--- src/rtl/rxuart_frontend.sv ---
// rxuart_frontend
// 8N1 UART receive front end. Synchronises the raw serial line, detects
// start edges, samples each bit at its centre and emits a one-cycle byte
// strobe that feeds the RX FIFO write port. It also flags framing errors and
// holds a break indication while the line sits low after an all-zero frame.
module rxuart_frontend #(
    parameter int CW       = 24,
    parameter int MIN_BAUD = 16
) (
    input  logic          i_clk,
    input  logic          i_reset,
    input  logic [CW-1:0] i_setup,
    input  logic          i_uart_rx,
    output logic          o_wr,
    output logic [7:0]    o_data,
    output logic          o_frame_err,
    output logic          o_break
);

    typedef enum logic [2:0] {
        S_IDLE  = 3'd0,
        S_START = 3'd1,
        S_DATA  = 3'd2,
        S_STOP  = 3'd3,
        S_BREAK = 3'd4
    } state_t;

    // Divisors below the floor are clamped so the half-bit load stays sane.
    function automatic logic [CW-1:0] clamp_baud(input logic [CW-1:0] setup);
        if (setup < CW'(MIN_BAUD)) begin
            return CW'(MIN_BAUD);
        end else begin
            return setup;
        end
    endfunction

    logic          sync_1;
    logic          rx_s;
    state_t        state;
    state_t        state_next;
    logic [CW-1:0] baud_q;
    logic [CW-1:0] baud_next;
    logic [CW-1:0] counter;
    logic [CW-1:0] counter_next;
    logic [2:0]    bit_idx;
    logic [2:0]    bit_idx_next;
    logic [7:0]    shift;
    logic [7:0]    shift_next;
    logic          wr_next;
    logic [7:0]    data_next;
    logic          ferr_next;
    logic          break_next;
    logic          tick;
    logic [CW-1:0] setup_eff;

    assign tick      = (counter == {CW{1'b0}});
    assign setup_eff = clamp_baud(i_setup);

    // Two-flop synchroniser for the asynchronous serial input; idles high.
    always_ff @(posedge i_clk or posedge i_reset) begin
        if (i_reset) begin
            sync_1 <= 1'b1;
            rx_s   <= 1'b1;
        end else begin
            sync_1 <= i_uart_rx;
            rx_s   <= sync_1;
        end
    end

    // Next-state, counter, shift register and output decode for the receiver.
    always_comb begin
        state_next   = state;
        baud_next    = baud_q;
        counter_next = tick ? (baud_q - CW'(1)) : (counter - CW'(1));
        bit_idx_next = bit_idx;
        shift_next   = shift;
        wr_next      = 1'b0;
        data_next    = o_data;
        ferr_next    = 1'b0;
        break_next   = o_break;

        case (state)
            S_IDLE: begin
                if (!rx_s) begin
                    // Latch the divisor now so mid-frame setup changes are ignored.
                    baud_next    = setup_eff;
                    counter_next = (setup_eff >> 1) - CW'(1);
                    state_next   = S_START;
                end else begin
                    counter_next = {CW{1'b0}};
                end
            end
            S_START: begin
                if (tick) begin
                    if (!rx_s) begin
                        bit_idx_next = 3'd0;
                        state_next   = S_DATA;
                    end else begin
                        // Line went back high before mid start bit: glitch.
                        state_next = S_IDLE;
                    end
                end else begin
                    state_next = S_START;
                end
            end
            S_DATA: begin
                if (tick) begin
                    shift_next = {rx_s, shift[7:1]};
                    if (bit_idx == 3'd7) begin
                        state_next = S_STOP;
                    end else begin
                        bit_idx_next = bit_idx + 3'd1;
                    end
                end else begin
                    state_next = S_DATA;
                end
            end
            S_STOP: begin
                if (tick) begin
                    if (rx_s) begin
                        wr_next    = 1'b1;
                        data_next  = shift;
                        state_next = S_IDLE;
                    end else begin
                        ferr_next = 1'b1;
                        if (shift == 8'h00) begin
                            break_next = 1'b1;
                            state_next = S_BREAK;
                        end else begin
                            // IDLE resyncs if the line is still low next cycle.
                            state_next = S_IDLE;
                        end
                    end
                end else begin
                    state_next = S_STOP;
                end
            end
            S_BREAK: begin
                counter_next = {CW{1'b0}};
                if (rx_s) begin
                    break_next = 1'b0;
                    state_next = S_IDLE;
                end else begin
                    state_next = S_BREAK;
                end
            end
            default: begin
                counter_next = {CW{1'b0}};
                break_next   = 1'b0;
                state_next   = S_IDLE;
            end
        endcase
    end

    // Receiver state, timing and datapath registers.
    always_ff @(posedge i_clk or posedge i_reset) begin
        if (i_reset) begin
            state   <= S_IDLE;
            baud_q  <= CW'(MIN_BAUD);
            counter <= {CW{1'b0}};
            bit_idx <= 3'd0;
            shift   <= 8'h00;
        end else begin
            state   <= state_next;
            baud_q  <= baud_next;
            counter <= counter_next;
            bit_idx <= bit_idx_next;
            shift   <= shift_next;
        end
    end

    // Registered strobes, byte and break level toward the FIFO and status bits.
    always_ff @(posedge i_clk or posedge i_reset) begin
        if (i_reset) begin
            o_wr        <= 1'b0;
            o_data      <= 8'h00;
            o_frame_err <= 1'b0;
            o_break     <= 1'b0;
        end else begin
            o_wr        <= wr_next;
            o_data      <= data_next;
            o_frame_err <= ferr_next;
            o_break     <= break_next;
        end
    end

endmodule

--- config.mk ---
export PLATFORM = asap7
export DESIGN_NAME = rxuart_frontend
export DESIGN_NICKNAME = d
export VERILOG_FILES = /design/src/rtl/rxuart_frontend.sv
export SDC_FILE = /design/constraint.sdc
export NUM_CORES = 1
export LEC_CHECK = 0
export ABC_AREA = 1
export BUFFER_PORTS_ARGS = -buffer_cell BUFx2_ASAP7_75t_R
export CAP_MARGIN = 15
export CORE_MARGIN = 0.75
export CORE_UTILIZATION = 40
export CORNER = TC
export CTS_BUF_LIST = BUFx4_ASAP7_75t_R BUFx8_ASAP7_75t_R BUFx16f_ASAP7_75t_R
export CTS_CLUSTER_DIAMETER = 40
export DETAILED_ROUTE_END_ITERATION = 10
export HOLD_SLACK_MARGIN = 8.0
export PLACE_DENSITY = 0.61
export SYNTH_ARGS = -nofsm -noshare
export SYNTH_HDL_FRONTEND = slang
export SYNTH_SLANG_ARGS = --single-unit
--- constraint.sdc ---
# times in ps, capacitances in fF
create_clock -name i_clk -period 370 [get_ports i_clk]
set_clock_uncertainty 5 [all_clocks]
set_input_delay 55.5 -clock i_clk [delete_from_list [all_inputs] [get_ports i_clk]]
set_output_delay 55.5 -clock i_clk [all_outputs]
set_load 3 [all_outputs]
==> flow_metrics.env <==
export IMPL_grt_usage=0.0861
export IMPL_clk_latency_ps=67
export IMPL_crit_buf_inv=1
export IMPL_vias_per_cell=6.16
export IMPL_period_minus_slack_ps=371
export IMPL_antennaDiodeCount=0
export IMPL_cp_max_fo=5
export IMPL_clk_pin_slew_worst_paths_ps=31
export IMPL_setup_worst_path_class="register to register"
export IMPL_synth_area_per_cell_sq_um=0.135
export IMPL_path_depth=14
export IMPL_final_cell_mix="78 x INVx1, 78 x BUFx3, 75 x DFFASRHQNx1, 75 x TIEHIx1, 60 x NOR2x1"
export IMPL_holdPathStages=3
export IMPL_rows=50
export IMPL_ys_types=38
export IMPL_crit_family="simple AND/OR/NAND/NOR gates"
export IMPL_num_vias=5227
export IMPL_fin_ws_ps=-1.09
export IMPL_drtPass1Iterations=3
export IMPL_synthCells=548
export IMPL_layout_drive_gt1_share=0.318
export IMPL_cts_root_buf="BUFx4"
export IMPL_arrival_ps=413
export IMPL_hp_start="i_setup[0]"
export IMPL_relSlewSlack=0.569
export IMPL_post_layout_nonfiller_instances=849
export IMPL_powerDensity_nw_per_um2=7260
export IMPL_cp_end_kind="register"
export IMPL_dieArea_sq_um=228
export IMPL_ys_ff_latch=75
export IMPL_peakVddDrop_v=0.00247
export IMPL_startpoint_type="register"
export IMPL_cts_buffers=9
export IMPL_core_region_area_sq_um=183
export IMPL_die_y_um=15.1
export IMPL_cts_buffer_depth=2
export IMPL_cts_tree="built"
export IMPL_slowest_delay_ps=68
export IMPL_maxCapViolations=0
export IMPL_final_area_sq_um=92.3
export IMPL_grt_overflow=0
export IMPL_fp_dieW_um=15.1
export IMPL_htreeDepth=3
export IMPL_leakage_nw=66.6
export IMPL_hold_viol=0
export IMPL_tightest_slew_ps=138
export IMPL_avgRoutedWirePerCell_um=1.81
export IMPL_drt_iter0_drc=83
export IMPL_place_hpwl_um=1170
export IMPL_setup_viol=1
export IMPL_worst_ep_required_time_ps=412
export IMPL_ys_warn_count=1
export IMPL_grt_max_degree=36
export IMPL_port_buffers=37
export IMPL_gp_congestion=0.569
export IMPL_dp_cells=808
export IMPL_slowest_stage="DFFASRHQNx1"
export IMPL_timing_fmax_ghz=2.69
export IMPL_fin_nets=771
export IMPL_rsz0062_at_grt="yes"
export IMPL_place_area_sq_um=87.3
export IMPL_io_pins=38
export IMPL_wl_um=1530
export IMPL_status="complete, but fails checks"
export IMPL_grt_pass1_vias=5084
export IMPL_finalCritPeriodShare=1.00
export IMPL_worst_r2r_cell_count=14
export IMPL_drc=0
export IMPL_grt_pass1_wl_um=2490
export IMPL_start_util=0.405
export IMPL_cts_sinks=75
export IMPL_yosysSeqAreaShare=0.384
export IMPL_r2r_start="counter[9]$_DFF_PP0_"
export IMPL_netlist_area_sq_um=74.1
export IMPL_syn2layout_area_growth_pct=24.5
export IMPL_path_cells="NAND2x1 > NOR2x2 > NAND2x2 > NOR2x2 > NAND2x2 > BUFx6f > OAI21x1 > NOR2x1 > NAND2x2 > NOR2x2 > NAND2x2 > NOR2x2 > XOR2x2 > OAI21x1"
export IMPL_final_antenna_net_count=0
export IMPL_hold_path_class="input port to register"
export IMPL_finalPower_w=0.000670
export IMPL_report_final_slew_viol_count=0
export IMPL_critPathLaunch="counter[9]$_DFF_PP0_"
export IMPL_fin_setup_tns_ps=-1.09
export IMPL_violations="setup timing"
[cells in the mapped netlist, drive strengths merged]
cell,instances,area [sq um]
OAI21,45,5.25
INV,83,3.69
TIEHI,1,0.0437
NAND2,57,5.63
OR2,3,0.262
NOR3,8,1.68
OR3,5,0.437
XOR2,10,1.62
OA211,1,0.117
AND5,1,0.117
AO32,5,0.583
DFFASRHQN,75,28.4
AOI22,2,0.292
BUF,17,1.60
OR4,3,0.306
AND2,16,1.46
OAI22,1,0.146
AND3,29,2.54
AOI21,19,2.22
NAND3,8,1.94
XNOR2,6,0.991
NOR2,79,8.02
AO21,56,4.90
OA21,13,1.33
AO22,1,0.131
AND4,4,0.408
[cell type report]
cell class / instances / area, sq um
tie: 75 / 3.28
fill: 964 / 90.7
sequential: 75 / 28.4
tap: 100 / 2.92
multi-input combinational: 373 / 40.9
clock inverter: 7 / 1.44
timing repair buffer: 127 / 10.7
clock buffer: 9 / 0.919
inverter: 83 / 3.73
[cell families after synthesis]
family                    after synthesis  share of synthesized area
buffers and inverters                 100                     0.0714
xor gates and xnor gates               16                     0.0352
AOI/OAI and AO/OA                     143                      0.202
other                                   1                   0.000590
DFF                                    75                      0.384
and+or+nand+nor                       213                      0.307
[stage by stage]
| step | hold WS (ps) | utilization | setup slack, ps |
|---|---|---|---|
| floorplan | 40.1 | - | 10.3 |
| global placement | 43.2 | 0.477 | -11.4 |
| detailed placement | 43.5 | 0.477 | -19.9 |
| CTS | 9.78 | 0.499 | -1.98 |
| global route | 8.65 | 0.504 | -13.9 |
| finish | 12.7 | 0.504 | -1.09 |
[where the power goes]
group          switching, W  internal [W]
sequential        0.0000180      0.000206
clock              0.000107     0.0000580
combinational      0.000144      0.000136
[registers in the layout, summed over array words and instances (netlist names)]
name	cells
bit_idx	3
o_data	8
counter	24
o_wr	1
sync_1	1
o_break	1
o_frame_err	1
baud_q	24
rx_s	1
state	3
shift	8
[routing by layer]
metal | vias to the layer above | global-route usage | routed length [um]
M1 | 2076 | - | -
M4 | 36 | 0.0211 | 93
M7 | - | 0 | 0
M5 | 0 | 0.0194 | 30
M6 | 0 | 0 | 0
M2 | 2919 | 0.194 | 601
M3 | 196 | 0.183 | 807
[worst register-to-register path, delay by kind of cell (launching register included)]
kind / cells / stage delay [ps]
xor+xnor: 1 / 29
compound gates: 2 / 25
simple gates: 10 / 199
buf+inv: 1 / 24
flops: 1 / 68
[final timing paths]
| kind | endpoint | slack [ps] |
|---|---|---|
| min | baud_q[0]$_DFFE_PP0P_ | 13 |
| min reg2reg | rx_s$_DFF_PP1_ | 42 |
| max in group asynchronous | state[2]$_DFFE_PP0P_ | 230 |
| max reg2reg | counter[17]$_DFF_PP0_ | -1 |
| min in group asynchronous | baud_q[2]$_DFFE_PP0P_ | 23 |
| max | counter[17]$_DFF_PP0_ | -1 |
[what timing repair did]
| item | CTS | global route |
|---|---|---|
| setup buffers | 9 | 7 |
| hold buffers | 8 | 0 |
| endpoints found under the hold margin | 7 | 0 |
| gates cloned | 2 | 0 |
| resized for setup | 3 | 8 |
| pin swaps | 7 | 13 |
| setup endpoints to repair | 15 | 18 |
Note: power is estimated with default switching activity, not from simulation.
